===== config.mk =====
export PLATFORM = asap7
export DESIGN_NAME = fetch_seq_64
export DESIGN_NICKNAME = d
export VERILOG_FILES = /design/src/rtl/y86_pkg.sv /design/src/rtl/fetch_len_decode_64.sv /design/src/rtl/fetch_seq_64.sv
export SDC_FILE = /design/constraint.sdc
export NUM_CORES = 1
export LEC_CHECK = 0
export ABC_CLOCK_PERIOD_IN_PS = 390
export BUFFER_PORTS_ARGS = -buffer_cell BUFx2_ASAP7_75t_R
export CORE_MARGIN = 1.5
export CORE_UTILIZATION = 35
export CORNER = BC
export CTS_BUF_LIST = BUFx16f_ASAP7_75t_R
export DETAILED_ROUTE_END_ITERATION = 6
export PLACE_DENSITY = 0.66
export SYNTH_ARGS = -nofsm -noshare
export SYNTH_HDL_FRONTEND = slang
export SYNTH_SLANG_ARGS = --single-unit

===== constraint.sdc =====
# times in ps, capacitances in fF
create_clock -name clk -period 390 [get_ports clk]
set_input_delay 19.5 -clock clk [delete_from_list [all_inputs] [get_ports clk]]
set_output_delay 19.5 -clock clk [all_outputs]
set_load 1 [all_outputs]

===== src/rtl/y86_pkg.sv =====
// Y86-64 shared definitions: icode values, absent-register code, fetch FSM states, length helper.
// Latency: none (declarations only).
// Backpressure: not applicable.
package y86_pkg;

    localparam logic [3:0] I_HALT   = 4'h0;
    localparam logic [3:0] I_NOP    = 4'h1;
    localparam logic [3:0] I_RRMOVQ = 4'h2;
    localparam logic [3:0] I_IRMOVQ = 4'h3;
    localparam logic [3:0] I_RMMOVQ = 4'h4;
    localparam logic [3:0] I_MRMOVQ = 4'h5;
    localparam logic [3:0] I_OPQ    = 4'h6;
    localparam logic [3:0] I_JXX    = 4'h7;
    localparam logic [3:0] I_CALL   = 4'h8;
    localparam logic [3:0] I_RET    = 4'h9;
    localparam logic [3:0] I_PUSHQ  = 4'hA;
    localparam logic [3:0] I_POPQ   = 4'hB;

    localparam logic [3:0] RNONE    = 4'hF;

    typedef enum logic [2:0] {
        FETCH0   = 3'd0,
        FETCHREG = 3'd1,
        FETCHC   = 3'd2,
        PRESENT  = 3'd3,
        WAITPC   = 3'd4,
        HALT     = 3'd5
    } fetch_state_e;

    // Encoded length in bytes; codes outside the ISA fall back to a single byte.
    function automatic logic [3:0] instr_len(input logic [3:0] icode);
        case (icode)
            I_RRMOVQ, I_OPQ, I_PUSHQ, I_POPQ: instr_len = 4'd2;
            I_IRMOVQ, I_RMMOVQ, I_MRMOVQ:     instr_len = 4'd10;
            I_JXX, I_CALL:                    instr_len = 4'd9;
            default:                          instr_len = 4'd1;
        endcase
    endfunction

endpackage


===== src/rtl/fetch_len_decode_64.sv =====
// Classifies an icode into its byte layout: register-id byte, 8-byte constant, or illegal.
// Latency: combinational.
// Backpressure: none; pure function of the icode.
module fetch_len_decode_64
    import y86_pkg::*;
#(
    parameter logic [3:0] MAX_ICODE = 4'hB
) (
    input  logic [3:0] icode_i,
    output logic       needs_regids_o,
    output logic       needs_valc_o,
    output logic       illegal_o
);

    // Illegal codes carry no extra bytes so the fetcher presents them after byte 0.
    always_comb begin
        needs_regids_o = 1'b0;
        needs_valc_o   = 1'b0;
        illegal_o      = (icode_i > MAX_ICODE);
        if (!illegal_o) begin
            case (icode_i)
                I_RRMOVQ, I_OPQ, I_PUSHQ, I_POPQ: needs_regids_o = 1'b1;
                I_IRMOVQ, I_RMMOVQ, I_MRMOVQ: begin
                    needs_regids_o = 1'b1;
                    needs_valc_o   = 1'b1;
                end
                I_JXX, I_CALL: needs_valc_o = 1'b1;
                default: ;
            endcase
        end
    end

endmodule


===== src/rtl/fetch_seq_64.sv =====
// Y86-64 SEQ fetch: reads an instruction byte-serially from imem, decodes fields, presents them.
// Latency: one imem handshake per instruction byte, then held in PRESENT until accepted.
// Backpressure: out_valid holds all fields stable until out_ready; imem_req held until imem_ack.
module fetch_seq_64
    import y86_pkg::*;
#(
    parameter logic [63:0] RESET_PC  = 64'h0,
    parameter logic [3:0]  MAX_ICODE = 4'hB
) (
    input  logic        clk,
    input  logic        rst_n,
    input  logic        pc_load,
    input  logic [63:0] pc_in,
    output logic        imem_req,
    output logic [63:0] imem_addr,
    input  logic        imem_ack,
    input  logic [7:0]  imem_rdata,
    output logic        out_valid,
    input  logic        out_ready,
    output logic [3:0]  icode,
    output logic [3:0]  ifun,
    output logic [3:0]  rA,
    output logic [3:0]  rB,
    output logic [63:0] valC,
    output logic [63:0] valP,
    output logic [63:0] pc,
    output logic        instr_err,
    output logic        halted
);

    fetch_state_e state_q, state_d;
    logic [63:0]  pc_q, pc_d;
    logic [63:0]  valc_q, valc_d;
    logic [63:0]  valp_q, valp_d;
    logic [3:0]   icode_q, icode_d;
    logic [3:0]   ifun_q, ifun_d;
    logic [3:0]   ra_q, ra_d;
    logic [3:0]   rb_q, rb_d;
    logic [3:0]   idx_q, idx_d;
    logic [2:0]   kidx_q, kidx_d;
    logic         req_q, req_d;
    logic         err_q, err_d;
    logic         halted_q, halted_d;

    logic         byte_vld;
    logic [3:0]   dec_icode;
    logic         dec_regids;
    logic         dec_valc;
    logic         dec_illegal;
    logic [3:0]   len0;

    // An ack only counts while our own request is up.
    assign byte_vld  = req_q & imem_ack;
    // Byte 0 is classified straight off the bus; later bytes use the captured icode.
    assign dec_icode = (state_q == FETCH0) ? imem_rdata[7:4] : icode_q;
    assign len0      = dec_illegal ? 4'd1 : instr_len(dec_icode);

    fetch_len_decode_64 #(
        .MAX_ICODE(MAX_ICODE)
    ) u_len_dec (
        .icode_i        (dec_icode),
        .needs_regids_o (dec_regids),
        .needs_valc_o   (dec_valc),
        .illegal_o      (dec_illegal)
    );

    // Next-state: byte sequencing, field capture, presentation and PC hand-off.
    always_comb begin
        state_d  = state_q;
        pc_d     = pc_q;
        valc_d   = valc_q;
        valp_d   = valp_q;
        icode_d  = icode_q;
        ifun_d   = ifun_q;
        ra_d     = ra_q;
        rb_d     = rb_q;
        idx_d    = idx_q;
        kidx_d   = kidx_q;
        err_d    = err_q;
        halted_d = halted_q;
        case (state_q)
            FETCH0: begin
                if (byte_vld) begin
                    icode_d = imem_rdata[7:4];
                    ifun_d  = imem_rdata[3:0];
                    err_d   = dec_illegal;
                    valp_d  = pc_q + {60'd0, len0};
                    idx_d   = idx_q + 4'd1;
                    if (dec_regids) begin
                        state_d = FETCHREG;
                    end else if (dec_valc) begin
                        state_d = FETCHC;
                    end else begin
                        state_d = PRESENT;
                    end
                end
            end
            FETCHREG: begin
                if (byte_vld) begin
                    ra_d    = imem_rdata[7:4];
                    rb_d    = imem_rdata[3:0];
                    idx_d   = idx_q + 4'd1;
                    state_d = dec_valc ? FETCHC : PRESENT;
                end
            end
            FETCHC: begin
                if (byte_vld) begin
                    valc_d[{kidx_q, 3'b000} +: 8] = imem_rdata;
                    idx_d  = idx_q + 4'd1;
                    kidx_d = kidx_q + 3'd1;
                    if (kidx_q == 3'd7) begin
                        state_d = PRESENT;
                    end
                end
            end
            PRESENT: begin
                if (out_ready) begin
                    if ((icode_q == I_HALT) || err_q) begin
                        halted_d = 1'b1;
                        state_d  = HALT;
                    end else begin
                        state_d  = WAITPC;
                    end
                end
            end
            WAITPC: begin
                if (pc_load) begin
                    pc_d    = pc_in;
                    valc_d  = 64'd0;
                    ra_d    = RNONE;
                    rb_d    = RNONE;
                    idx_d   = 4'd0;
                    kidx_d  = 3'd0;
                    err_d   = 1'b0;
                    state_d = FETCH0;
                end
            end
            HALT: ;
            default: state_d = FETCH0;
        endcase
        // Request is registered from the next state so it is low out of reset and
        // rises the cycle after a PC load.
        req_d = (state_d == FETCH0) || (state_d == FETCHREG) || (state_d == FETCHC);
    end

    // State and datapath registers.
    always_ff @(posedge clk or negedge rst_n) begin
        if (!rst_n) begin
            state_q  <= FETCH0;
            pc_q     <= RESET_PC;
            valc_q   <= 64'd0;
            valp_q   <= 64'd0;
            icode_q  <= 4'd0;
            ifun_q   <= 4'd0;
            ra_q     <= RNONE;
            rb_q     <= RNONE;
            idx_q    <= 4'd0;
            kidx_q   <= 3'd0;
            req_q    <= 1'b0;
            err_q    <= 1'b0;
            halted_q <= 1'b0;
        end else begin
            state_q  <= state_d;
            pc_q     <= pc_d;
            valc_q   <= valc_d;
            valp_q   <= valp_d;
            icode_q  <= icode_d;
            ifun_q   <= ifun_d;
            ra_q     <= ra_d;
            rb_q     <= rb_d;
            idx_q    <= idx_d;
            kidx_q   <= kidx_d;
            req_q    <= req_d;
            err_q    <= err_d;
            halted_q <= halted_d;
        end
    end

    assign imem_req  = req_q;
    assign imem_addr = req_q ? (pc_q + {60'd0, idx_q}) : 64'd0;
    assign out_valid = (state_q == PRESENT);
    assign icode     = icode_q;
    assign ifun      = ifun_q;
    assign rA        = ra_q;
    assign rB        = rb_q;
    assign valC      = valc_q;
    assign valP      = valp_q;
    assign pc        = pc_q;
    assign instr_err = err_q;
    assign halted    = halted_q;

endmodule


# == Yosys cells after proc, flatten, opt, wreduce, memory -nomap -nowiden ==
# Memories as Yosys holds them, arrays and structs flattened.
# Cells that the tools add are included.
# op_classes
n_lt_le_gt_ge,1
bitwise_logic,1
shift,2
n_addsub,5
eq_ne,22
n_reduce_logical,20
mux,35
# ops
operator,n
64-bit 2-to-1 mux,3
64-bit by 4-bit adder with 64-bit output,2
64-bit case mux with 2 select lines,1
64-bit bitwise mux,1
8-bit by 8-bit variable shift with 64-bit output (first input constant),1
8-bit by 8-bit variable part select with 64-bit output,1
4-bit 2-to-1 mux,7
3-bit 2-to-1 mux,8
4-bit case mux with 2 select lines,3
3-bit case mux with 6 select lines,1
4-bit by 3-bit equality test with 1-bit output (second input constant),4
3-bit AND reduction,5
4-bit equality test (second input constant),3
3-bit by 2-bit equality test with 1-bit output (second input constant),3
3-bit equality test (second input constant),3
4-bit by 2-bit equality test with 1-bit output (second input constant),2
1-bit 2-to-1 mux,8
2-bit inequality test (second input constant),4
6-bit negator with 8-bit output,1
2-bit nonzero test,4
7-bit OR reduction,1
3-bit by 1-bit equality test with 1-bit output (second input constant),2
3-bit logical NOT,2
3-bit case mux with 2 select lines,1
12 further kinds,15
# totals
wordCells,100
in_bits,77
output_inout_bits,276
regBits,221
mem_bits_ro,48
mem_count,1
# memory_table
memory,words,width,read_ports,rd_ports_with_merged_regs,write_ports,line_no,rtl
(no name shown),16,3,1,0,0,y86_pkg.sv:32,case (icode)

# == Logic depth before layout (Yosys ltp) ==
# Gate-level depths: netlist of run 1.
# depth
depth_word,13
depth_mapped,15
depth_no_buf,12

# == By module ==
# A second synthesis of run 1 with hierarchy kept.
# unflattened
cells_unflattened,1505
area_unflattened_um2,195.591
# modules_own_cells
module,n_inst,area_each_um2,cells_each,seq_area_each_um2
fetch_seq_64,1,194.803,1496,83.777
fetch_len_decode_64,1,0.787,9,0.000

# == Least setup slack after synthesis of run 1 ==
# Ideal clock, no wire load.
# synth_path
kind,reg-to-reg
startpoint,register state_q[2]
endpoint,register valp_q[56] (netlist: valP[56])
t_arrival_ps,383.0
setup_ps,14.7
synth_period_minus_slack_ps,397.8
t_required_ps,375.3
path_buffers,3
path_slack_ps,-7.8
stages_incl_launch_ff,16
cell_sequence,DFFASRHQNx1 > BUFx2 > AND4x1 > AO21x1 > OA211x2 > OA22x2 > NOR2x1 > FAx1 > OR5x1 > BUFx3 > OR3x1 > BUFx6f > OR4x1 > OR3x1 > XNOR2x1 > AO21x1
# synth_between
elab_chain_cells,5
elab_cells_between_ends,7
cone_classes,add/sub (1); order compare (1); mux (2); reduce/logical (2); memory (1)
# synth_rtl
item,line_no,rtl
"start, declared",fetch_seq_64.sv:31,"fetch_state_e state_q, state_d;"
"start signal, assigned",fetch_seq_64.sv:163,state_q <= state_d;
3-bit logical NOT (*),"fetch_seq_64.sv:55, fetch_seq_64.sv:81",
4-bit 2-to-1 mux,fetch_seq_64.sv:55,assign dec_icode = (state_q == FETCH0) ? imem_rdata[7:4] : icode_q;
memory 16 x 3 bit or 4-bit greater-than comparator (tied branches),--,
4-bit 2-to-1 mux,fetch_seq_64.sv:56,assign len0 = dec_illegal ? 4'd1 : instr_len(dec_icode);
64-bit by 4-bit adder with 64-bit output,fetch_seq_64.sv:87,"valp_d = pc_q + {60'd0, len0};"
"end signal, assigned",fetch_seq_64.sv:166,valp_q <= valp_d;
"end, declared",fetch_seq_64.sv:34,"logic [63:0] valp_q, valp_d;"
# Every way passes the cells marked *; elsewhere a longest branch is shown, timed or not.
# A chain may end at the register's enable or synchronous reset.

# == Worst setup path after layout of run 1 ==
# layout_path
startpoint,register pc_q[0] (netlist: pc[0])
endpoint,output port imem_addr[61]
# layout_between
elab_chain_cells,2
# layout_rtl
item,line_no,rtl
"start, declared",fetch_seq_64.sv:32,"logic [63:0] pc_q, pc_d;"
"start signal, assigned",fetch_seq_64.sv:164,pc_q <= pc_d;
64-bit by 4-bit adder with 64-bit output,fetch_seq_64.sv:180,"assign imem_addr = req_q ? (pc_q + {60'd0, idx_q}) : 64'd0;"
64-bit 2-to-1 mux,fetch_seq_64.sv:180,
"end, declared",fetch_seq_64.sv:15,"output logic [63:0] imem_addr,"
# No other way between the ends.

==> flow_summary.yaml, run 1 <==
timing:
  tightest_slew_ps: 243
  setup_slack_ps: 9.64
  finalCriticalPeriod_ps: 380
  max_freq_ghz: 2.63
  final.setup_skew_ps: 7.08
  period_share: 0.975
  setup_tns_ps: 0
  max-slew-margin-rel: 0.242
  slew_violations: 0
  setup_viol: 0
  timing.final.hold_violations: 0
synthesis:
  synth.top_cell.area_share: 0.445
  synth-async-reset-ratio: 1.00
  yosysSeqAreaShare: 0.445
  synth_warnings: 1
  syn_area_sq_um: 188
  ys_types: 35
  synth.most_common_cell: "INVx1"
  post_synth.cell_area_avg_sq_um: 0.131
  synth_area_leaders: "DFFASRHQNx1, AO21x1, INVx1"
  synth_top_flop_cell: "DFFASRHQNx1"
  synth_top_area_cell: "DFFASRHQNx1"
  ys_top_cells_by_count: "INVx1, DFFASRHQNx1, AO21x1"
  ys_ff_latch: 221
  synth_cells: 1433
critical_path:
  r2r_start: "state_q[1]"
  worstPathRequired_ps: 371
  crit_start: "pc[0]"
  critPathLaunchType: "flop"
  rr_endpoint: "valP[40]"
  critPathMaxFanout: 7
  critPathSlowestCell: "DFFASRHQNx1"
  path_cells: "OR2x2 -> INVx1 -> FAx1 -> MAJx2 -> MAJx2 -> BUFx4f -> OR3x2 -> OR3x2 -> OR3x1 -> AOI21x1 -> BUFx2"
  slowest_delay_ps: 45
  endpoint_kind: "output pin"
  crit_end: "imem_addr[61]"
  reg2reg_slack_ps: 12
  critical_path_class: "reg -> out"
  arrival_ps: 361
  crit_family: "simple AND/OR/NAND/NOR gates"
  r2r_cells: 14
  path_buf_inv: 3
  crit_cells: 11
cts:
  h-tree-depth: 1
  clock_latency_ps: 58
  clkSlewWorstSetupHoldPaths_ps: 14
  cts_tree: "built"
  cts_sinks: 221
  clk_root_buffer_cell: "BUFx16f"
  cts_buffers: 15
  cts_max_path_buffers: 3
layout:
  area_delta_synth_final_pct: 31.0
  drive_gt1_frac: 0.411
  fin_cells: 2350
  antenna_cells: 0
  nets: 2250
  fin_util: 0.463
drt:
  vias: 17100
  drcViolationCount: 0
  viasPerCell: 7.29
  drt_iter0_drc: 500
  ant_nets: 0
  drt-total-wl_um: 6290
  firstDrtPassIters: 4
  wl_per_cell_um: 2.68
floorplanning:
  die_w_um: 26.2
  num_io_pins: 353
  rows: 85
  die_h_um: 26.2
  die_area_sq_um: 685
  initial_core_util: 0.354
  core_area_sq_um: 532
power_and_ir_drop:
  total_power_mw: 4.80
  p_leak_nw: 129
  irDropWorstVdd_v: 0.00498
  powerDensity_mw_per_mm2: 19500
global_route:
  use_m4: 0.0474
  grt_pass1_vias: 15300
  grt_max_degree: 78
  grt_pass1_wl_um: 9100
  m2_usage: 0.238
  grt-busiest-layer: "M2"
  grtUsagem3: 0.212
  grt_overflow: 0
  grt.total_usage: 0.106
worst_hold_path:
  worstHoldPathType: "in -> reg"
place:
  gp_congestion: 0.652
  place_ws_ps: 11.9
  io_buffers: 352
  dpl.hpwl_um: 4760
  dp.cells: 2109
run_status:
  status: "complete, no violations"
run:
  maxCapViolCount: 0
## registers in the layout, indices dropped and copies added, names as in the netlist, 4 cells and up
register	count
pc	64
idx_q	4
rA	4
valP	64
icode	4
valC	64
rB	4
ifun	4
## how the worst min path moves through the flow
stage / startpoint / to / slack [ps] / depth (start not counted)
5_1_grt: pc_in[38] / pc[38] / 3 / 4
4_1_cts: imem_rdata[0] / valC[16] / 0.3 / 3
2_1_floorplan: rst_n / rA[0] / -6 / 0
3_3_place_gp: pc_in[52] / pc[52] / 34 / 2
6_report: pc_in[38] / pc[38] / 3 / 4
3_5_place_dp: pc_in[19] / pc[19] / 35 / 2
## cells in the final DEF (no fill, tap or decap), drive strengths merged, types with 2 or more instances in the layout
master / n
OA211: 25
AO22: 18
DFFASRHQN: 221
MAJ: 4
BUF: 619
AO32: 4
AND3: 105
OR2: 36
INV: 251
OR4: 52
XNOR2: 36
NOR2: 25
AOI211: 10
FA: 2
OR5: 23
OAI21: 42
NAND2: 32
TIEHI: 221
NAND3: 3
AND2: 114
AO21: 193
CKINVDC: 2
XOR2: 2
OR3: 78
OA21: 38
AOI21: 9
AND4: 10
## layout make-up
class,instances,area (sq um)
Clock inverter,11,1.44
Clock buffer,15,4.81
Multi-Input combinational cell,866,86.0
Tie cell,221,9.67
Fill cell,2744,285
Inverter,242,10.6
Timing Repair Buffer,604,45.1
Tap cell,170,4.96
Sequential cell,221,83.8
## what timing repair did
| action | in CTS | in global routing |
|---|---|---|
| hold buffers | 208 | 0 |
| resized for setup | 2 | 7 |
| endpoints found under the setup margin | 23 | 24 |
| setup buffers | 2 | 5 |
| pin swaps | 0 | 5 |
| endpoints found under the hold margin | 148 | 0 |
## stage by stage
stage          instance area, sq um  hold slack, ps
5_1_grt                         246            3.19
2_1_floorplan                   198           -6.29
4_1_cts                         246           0.257
6_report                        246            3.50
3_5_place_dp                    224            34.5
3_3_place_gp                    224            34.4
## cell families (layout without fill, tap and decap cells)
group           count (synthesis)  in the layout  synth area share
compound gates                343            343             0.186
xor+xnor                       38             38            0.0328
fa+ha+maj                       6              6           0.00496
buf+inv                       345            872            0.0982
flops                         221            221             0.445
other cells                     1            221          0.000233
simple gates                  479            479             0.233
## metal layers
metal  routed length, um  vias to the layer above
M1                     -                     5994
M2                  2150                     9327
M3                  2940                     1537
M4                   946                      245
M5                   235                       13
M6                     2                        8
M7                    19                        -
## worst reg2reg max path: cells and delay by family, from the launching register on
family          cells  stage delay (ps)
compound gates      5               85
fa+ha+maj           1               26
flops               1               50
simple gates        6              159
buf+inv             2               42
## report_power, final
group          switching [mW]  internal, mW
registers               0.345          1.20
clock network           0.358         0.372
logic                    1.16          1.36
No activity file was read; power rests on OpenSTA's default activity.
==> run 2: changes to the inputs <==
Settings changed: SYNTH_HIERARCHICAL set to 1, SYNTH_MINIMUM_KEEP_SIZE set to 0.
==> flow_summary.yaml, run 2 <==
layout:
  fin_util: 0.455
  multi_input_area_sq_um: 92.1
  final_common_cell: "BUFx2"
  nets: 2290
  fill_cells: 2863
  drive_gt1_frac: 0.376
  area_delta_synth_final_pct: 28.9
  ff_latch_area_sq_um: 83.8
  layout_common_cells: "BUFx2, INVx1, DFFASRHQNx1, TIEHIx1, AO21x1"
  fin_cells: 2393
  antenna_cells: 0
floorplanning:
  rows: 87
  num_io_pins: 353
  die_h_um: 26.6
  die_area_sq_um: 710
  die_w_um: 26.6
  initial_core_util: 0.353
  core_area_sq_um: 554
synthesis:
  ys_ff_latch: 221
  yosysSeqAreaShare: 0.428
  synth_top_flop_cell: "DFFASRHQNx1"
  synth_cells: 1505
  synth.top_cell.area_share: 0.428
  synth-async-reset-ratio: 1.00
  syn_area_sq_um: 196
  synth.most_common_cell: "INVx1"
  synth_top_area_cell: "DFFASRHQNx1"
  post_synth.cell_area_avg_sq_um: 0.130
  ys_top_cells_by_count: "INVx1, DFFASRHQNx1, AO21x1"
  synth_area_leaders: "DFFASRHQNx1, AO21x1, INVx1"
  ys_types: 43
  synth_warnings: 33
drt:
  drt-total-wl_um: 6900
  vias: 18000
  wl_m3_um: 3370
  viasPerCell: 7.52
  drt_iter0_drc: 452
  drcViolationCount: 0
  ant_nets: 0
  firstDrtPassIters: 4
  wl_per_cell_um: 2.88
  wl_m2_um: 2240
  wl_m4_um: 1050
place:
  dpl.hpwl_um: 5250
  dp.cells: 2193
  io_buffers: 352
  gp_congestion: 0.626
  place_ws_ps: -8.22
timing:
  setup_tns_ps: -15.3
  rsz0062_at_grt: "yes"
  setup_slack_ps: -6.49
  timing.final.hold_violations: 0
  period_share: 1.02
  slew_violations: 26
  finalCriticalPeriod_ps: 396
  max-slew-margin-rel: -0.0202
  setup_viol: 3
  tightest_slew_ps: 326
  max_freq_ghz: 2.52
  final.setup_skew_ps: 6.71
power_and_ir_drop:
  total_power_mw: 5.36
  p_sw_mw: 2.14
  powerDensity_mw_per_mm2: 21300
  p_leak_nw: 129
  seq_power_share: 0.322
  intPower_mw: 3.22
  irDropWorstVdd_v: 0.00540
  pwr-share-clk: 0.130
  p_comb_frac: 0.547
  swShare: 0.399
run_status:
  violations: "max-slew violations, negative setup slack"
  status: "finished, violations left"
critical_path:
  worstPathRequired_ps: 429
  critPathLaunchType: "flop"
  r2r_start: "state_q[2]"
  critical_path_class: "reg -> reg"
  arrival_ps: 435
  endpoint_kind: "flop"
  crit_start: "state_q[2]"
  critPathMaxFanout: 4
global_route:
  grt_pass1_wl_um: 9880
  grt_overflow: 0
  grt.total_usage: 0.112
  grt_pass1_vias: 15900
  grt_max_degree: 102
worst_hold_path:
  worstHoldPathType: "in -> reg"
  hp-start: "pc_in[32]"
cts:
  cts_buffers: 14
  cts_max_path_buffers: 3
  clock_latency_ps: 56
  cts_sinks: 221
  clkSlewWorstSetupHoldPaths_ps: 19
  clk_root_buffer_cell: "BUFx16f"
  h-tree-depth: 1
  cts_tree: "built"
run:
  maxCapViolCount: 0
-- run 2: through the flow --
| step | area, sq um | hold WS (ps) |
|---|---|---|
| after floorplan | 205 | -6.29 |
| after global placement | 233 | 38.3 |
| after detailed placement | 233 | 38.6 |
| after CTS | 250 | 0.411 |
| after global routing | 252 | 0.855 |
| final | 252 | 2.71 |
-- run 2: power by group through the flow --
stage                     clock network, mW  logic [mW]  registers (mW)
after floorplan                           0        1.99            1.60
after global placement                    0        2.81            1.74
after detailed placement                  0        2.83            1.74
after CTS                             0.704        2.90            1.72
after global routing                  0.730        3.07            1.75
final                                 0.699        2.93            1.73
-- run 2: repair_timing --
| action | in CTS | in global routing |
|---|---|---|
| setup buffers | 12 | 16 |
| gates resized for setup | 10 | 7 |
| endpoints found under the setup margin | 40 | 33 |
| hold buffers | 147 | 1 |
| pin swaps | 18 | 15 |
| hold endpoints to repair | 151 | 6 |
-- run 2: path summary, 6_finish.rpt --
kind | endpoint | slack [ps] | depth (start not counted)
min in group asynchronous | valP[41] | 4 | 4
min | pc[32] | 3 | 4
max | valP[58] | -6 | 14
min reg2reg | valP[2] | 38 | 1
max reg2reg | valP[58] | -6 | 14
max in group asynchronous | valC[47] | 224 | 5
-- run 2: cell families after synthesis --
logic type	Yosys count	synth area share
xor+xnor	32	0.0263
compound gates	349	0.192
flops	221	0.428
other cells	1	0.000224
fa+ha+maj	6	0.00477
simple gates	517	0.245
buf+inv	379	0.104
-- run 2: cell type report --
type	count	area share
clock inverter	9	0.00364
multi-input combinational	904	0.365
tap	174	0.0201
tie	221	0.0384
sequential	221	0.332
clock buffer	15	0.0191
timing repair buffer	580	0.174
inverter	269	0.0469
-- run 2: critical path, stage by stage (launching register included) --
cell         delay, ps
DFFASRHQNx1         51
AND3x4              27
AND2x4              13
AO21x1              17
AND2x2              17
OR5x1               31
AOI211x1            20
FAx1                23
OR5x1               36
OR4x1               31
BUFx3               18
OR4x1               33
OR3x1               25
XNOR2x2             21
AO21x1              13
-- run 2: metal layers --
layer | global-route usage | part of all wire
M7 | 0 | 0
M6 | 0 | 0.00043
M5 | 0.0206 | 0.035
M4 | 0.0471 | 0.15
M3 | 0.233 | 0.49
M2 | 0.246 | 0.32
==> run 3: changes to the inputs <==
Settings changed: CORE_UTILIZATION 35 to 45, PLACE_DENSITY 0.66 to 0.79, SKIP_LAST_GASP set to 1.
==> flow_summary.yaml, run 3 (same netlist as run 2, synthesis figures left out) <==
run_status:
  status: "finished, violations left"
  violations: "negative setup slack"
power_and_ir_drop:
  irDropWorstVdd_v: 0.00728
  pwr-share-clk: 0.129
  intPower_mw: 3.16
  p_sw_mw: 2.09
  powerDensity_mw_per_mm2: 21200
  p_leak_nw: 125
  seq_power_share: 0.329
  swShare: 0.398
  total_power_mw: 5.25
  p_comb_frac: 0.542
place:
  dp.cells: 2163
  dpl_cell_area_sq_um: 231
  place_ws_ps: 5.08
  gp_congestion: 0.619
  dpl.hpwl_um: 4900
  io_buffers: 352
layout:
  final_common_cell: "BUFx2"
  antenna_cells: 0
  design_area_sq_um: 248
  layout_common_cells: "BUFx2, INVx1, DFFASRHQNx1, TIEHIx1, AO21x1"
  area_delta_synth_final_pct: 26.7
  nets: 2255
  fin_cells: 2335
  fill_cells: 2164
  ff_latch_area_sq_um: 83.8
  drive_gt1_frac: 0.361
  multi_input_area_sq_um: 91.7
timing:
  max-slew-margin-rel: 0.283
  setup_viol: 3
  max_freq_ghz: 2.54
  tightest_slew_ps: 230
  holdWs_ps: 3.90
  setup_slack_ps: -4.21
  timing.final.hold_violations: 0
  period_share: 1.01
  slew_violations: 0
  rsz0062_at_grt: "yes"
  finalCriticalPeriod_ps: 394
  final.setup_skew_ps: 5.23
floorplanning:
  initial_core_util: 0.458
  die_w_um: 23.8
  die_area_sq_um: 569
  core_area_sq_um: 427
  rows: 76
  num_io_pins: 353
  die_h_um: 23.8
drt:
  drcViolationCount: 0
  drt-total-wl_um: 6450
  wl_m3_um: 3140
  wl_per_cell_um: 2.76
  drt_iter0_drc: 436
  firstDrtPassIters: 6
  ant_nets: 0
  viasPerCell: 7.66
  vias: 17900
  wl_m4_um: 1130
  wl_m2_um: 1860
critical_path:
  critical_path_class: "reg -> reg"
  endpoint_kind: "flop"
  critPathLaunchType: "flop"
  critPathSlowestCell: "DFFASRHQNx1"
  slowest_delay_ps: 51
  critPathMaxFanout: 5
  worstPathRequired_ps: 427
  arrival_ps: 431
  path_cells: "AND3x2 -> AND2x2 -> AO21x1 -> AND2x2 -> OR5x1 -> AOI211x1 -> FAx1 -> OR5x1 -> OR4x1 -> OR3x1 -> OR2x2 -> OR4x1 -> XNOR2x2 -> AO21x1"
global_route:
  grt_pass1_wl_um: 9390
  grt_pass1_vias: 16000
  grt.total_usage: 0.132
  grt_max_degree: 81
  grt_overflow: 0
cts:
  clkSlewWorstSetupHoldPaths_ps: 14
  cts_tree: "built"
  cts_max_path_buffers: 3
  cts_buffers: 14
  cts_sinks: 221
  clock_latency_ps: 54
  clk_root_buffer_cell: "BUFx16f"
  h-tree-depth: 1
worst_hold_path:
  worstHoldPathType: "in -> reg"
run:
  maxCapViolCount: 0
[run 3: worst max-delay path: cells and delay by family (launching register included)]
kind | cells | cell delay (ps)
xor+xnor | 1 | 21
flops | 1 | 51
simple gates | 9 | 225
fa+ha+maj | 1 | 25
compound gates | 3 | 53
[run 3: final timing paths]
| kind | end | depth (start not counted) | startpoint | slack (ps) |
|---|---|---|---|---|
| min in group asynchronous | pc[43] | 3 | rst_n | 10 |
| max | valP[56] | 14 | state_q[1] | -4 |
| min reg2reg | valP[2] | 1 | valP[2] | 38 |
| min | rB[3] | 4 | imem_rdata[3] | 4 |
| max reg2reg | valP[56] | 14 | state_q[1] | -4 |
| max in group asynchronous | kidx_q[2] | 4 | rst_n | 256 |
[run 3: final cells by class]
class | count | area share
inverters | 269 | 0.0476
well taps | 152 | 0.0179
flip-flops and latches | 221 | 0.338
clock inverters | 8 | 0.00300
tie cells | 221 | 0.0390
multi-input cells | 904 | 0.370
repair buffers | 545 | 0.165
clock buffers | 15 | 0.0194
[run 3: power groups by stage]
stage                     sequential, mW  clock, mW  combinational [mW]
after global routing                1.75      0.700                2.97
after CTS                           1.72      0.678                2.83
final                               1.73      0.680                2.85
after detailed placement            1.74          0                2.79
after floorplan                     1.60          0                1.99
after global placement              1.73          0                2.77
[run 3: per-stage QoR]
stage	utilization	TNS, ps
4_1_cts	0.579	0
6_report	0.581	-9.75
5_1_grt	0.581	-58.6
3_3_place_gp	0.542	0
2_1_floorplan	-	-162
3_5_place_dp	0.542	0
[run 3: what timing repair did]
action / CTS / global route
resized for setup: 3 / 0
setup buffers: 1 / 9
endpoints found under the setup margin: 12 / 23
hold endpoints to repair: 151 / 2
pin swaps: 0 / 13
hold buffers: 138 / 1
[run 3: layer usage]
metal,global-route usage,share of wire,vias up
M1,-,-,6210
M2,0.277,0.29,9502
M3,0.276,0.49,1857
M4,0.0570,0.17,306
M5,0.0329,0.047,6
M6,0.000758,0.00062,4
M7,0.000397,0.00031,-
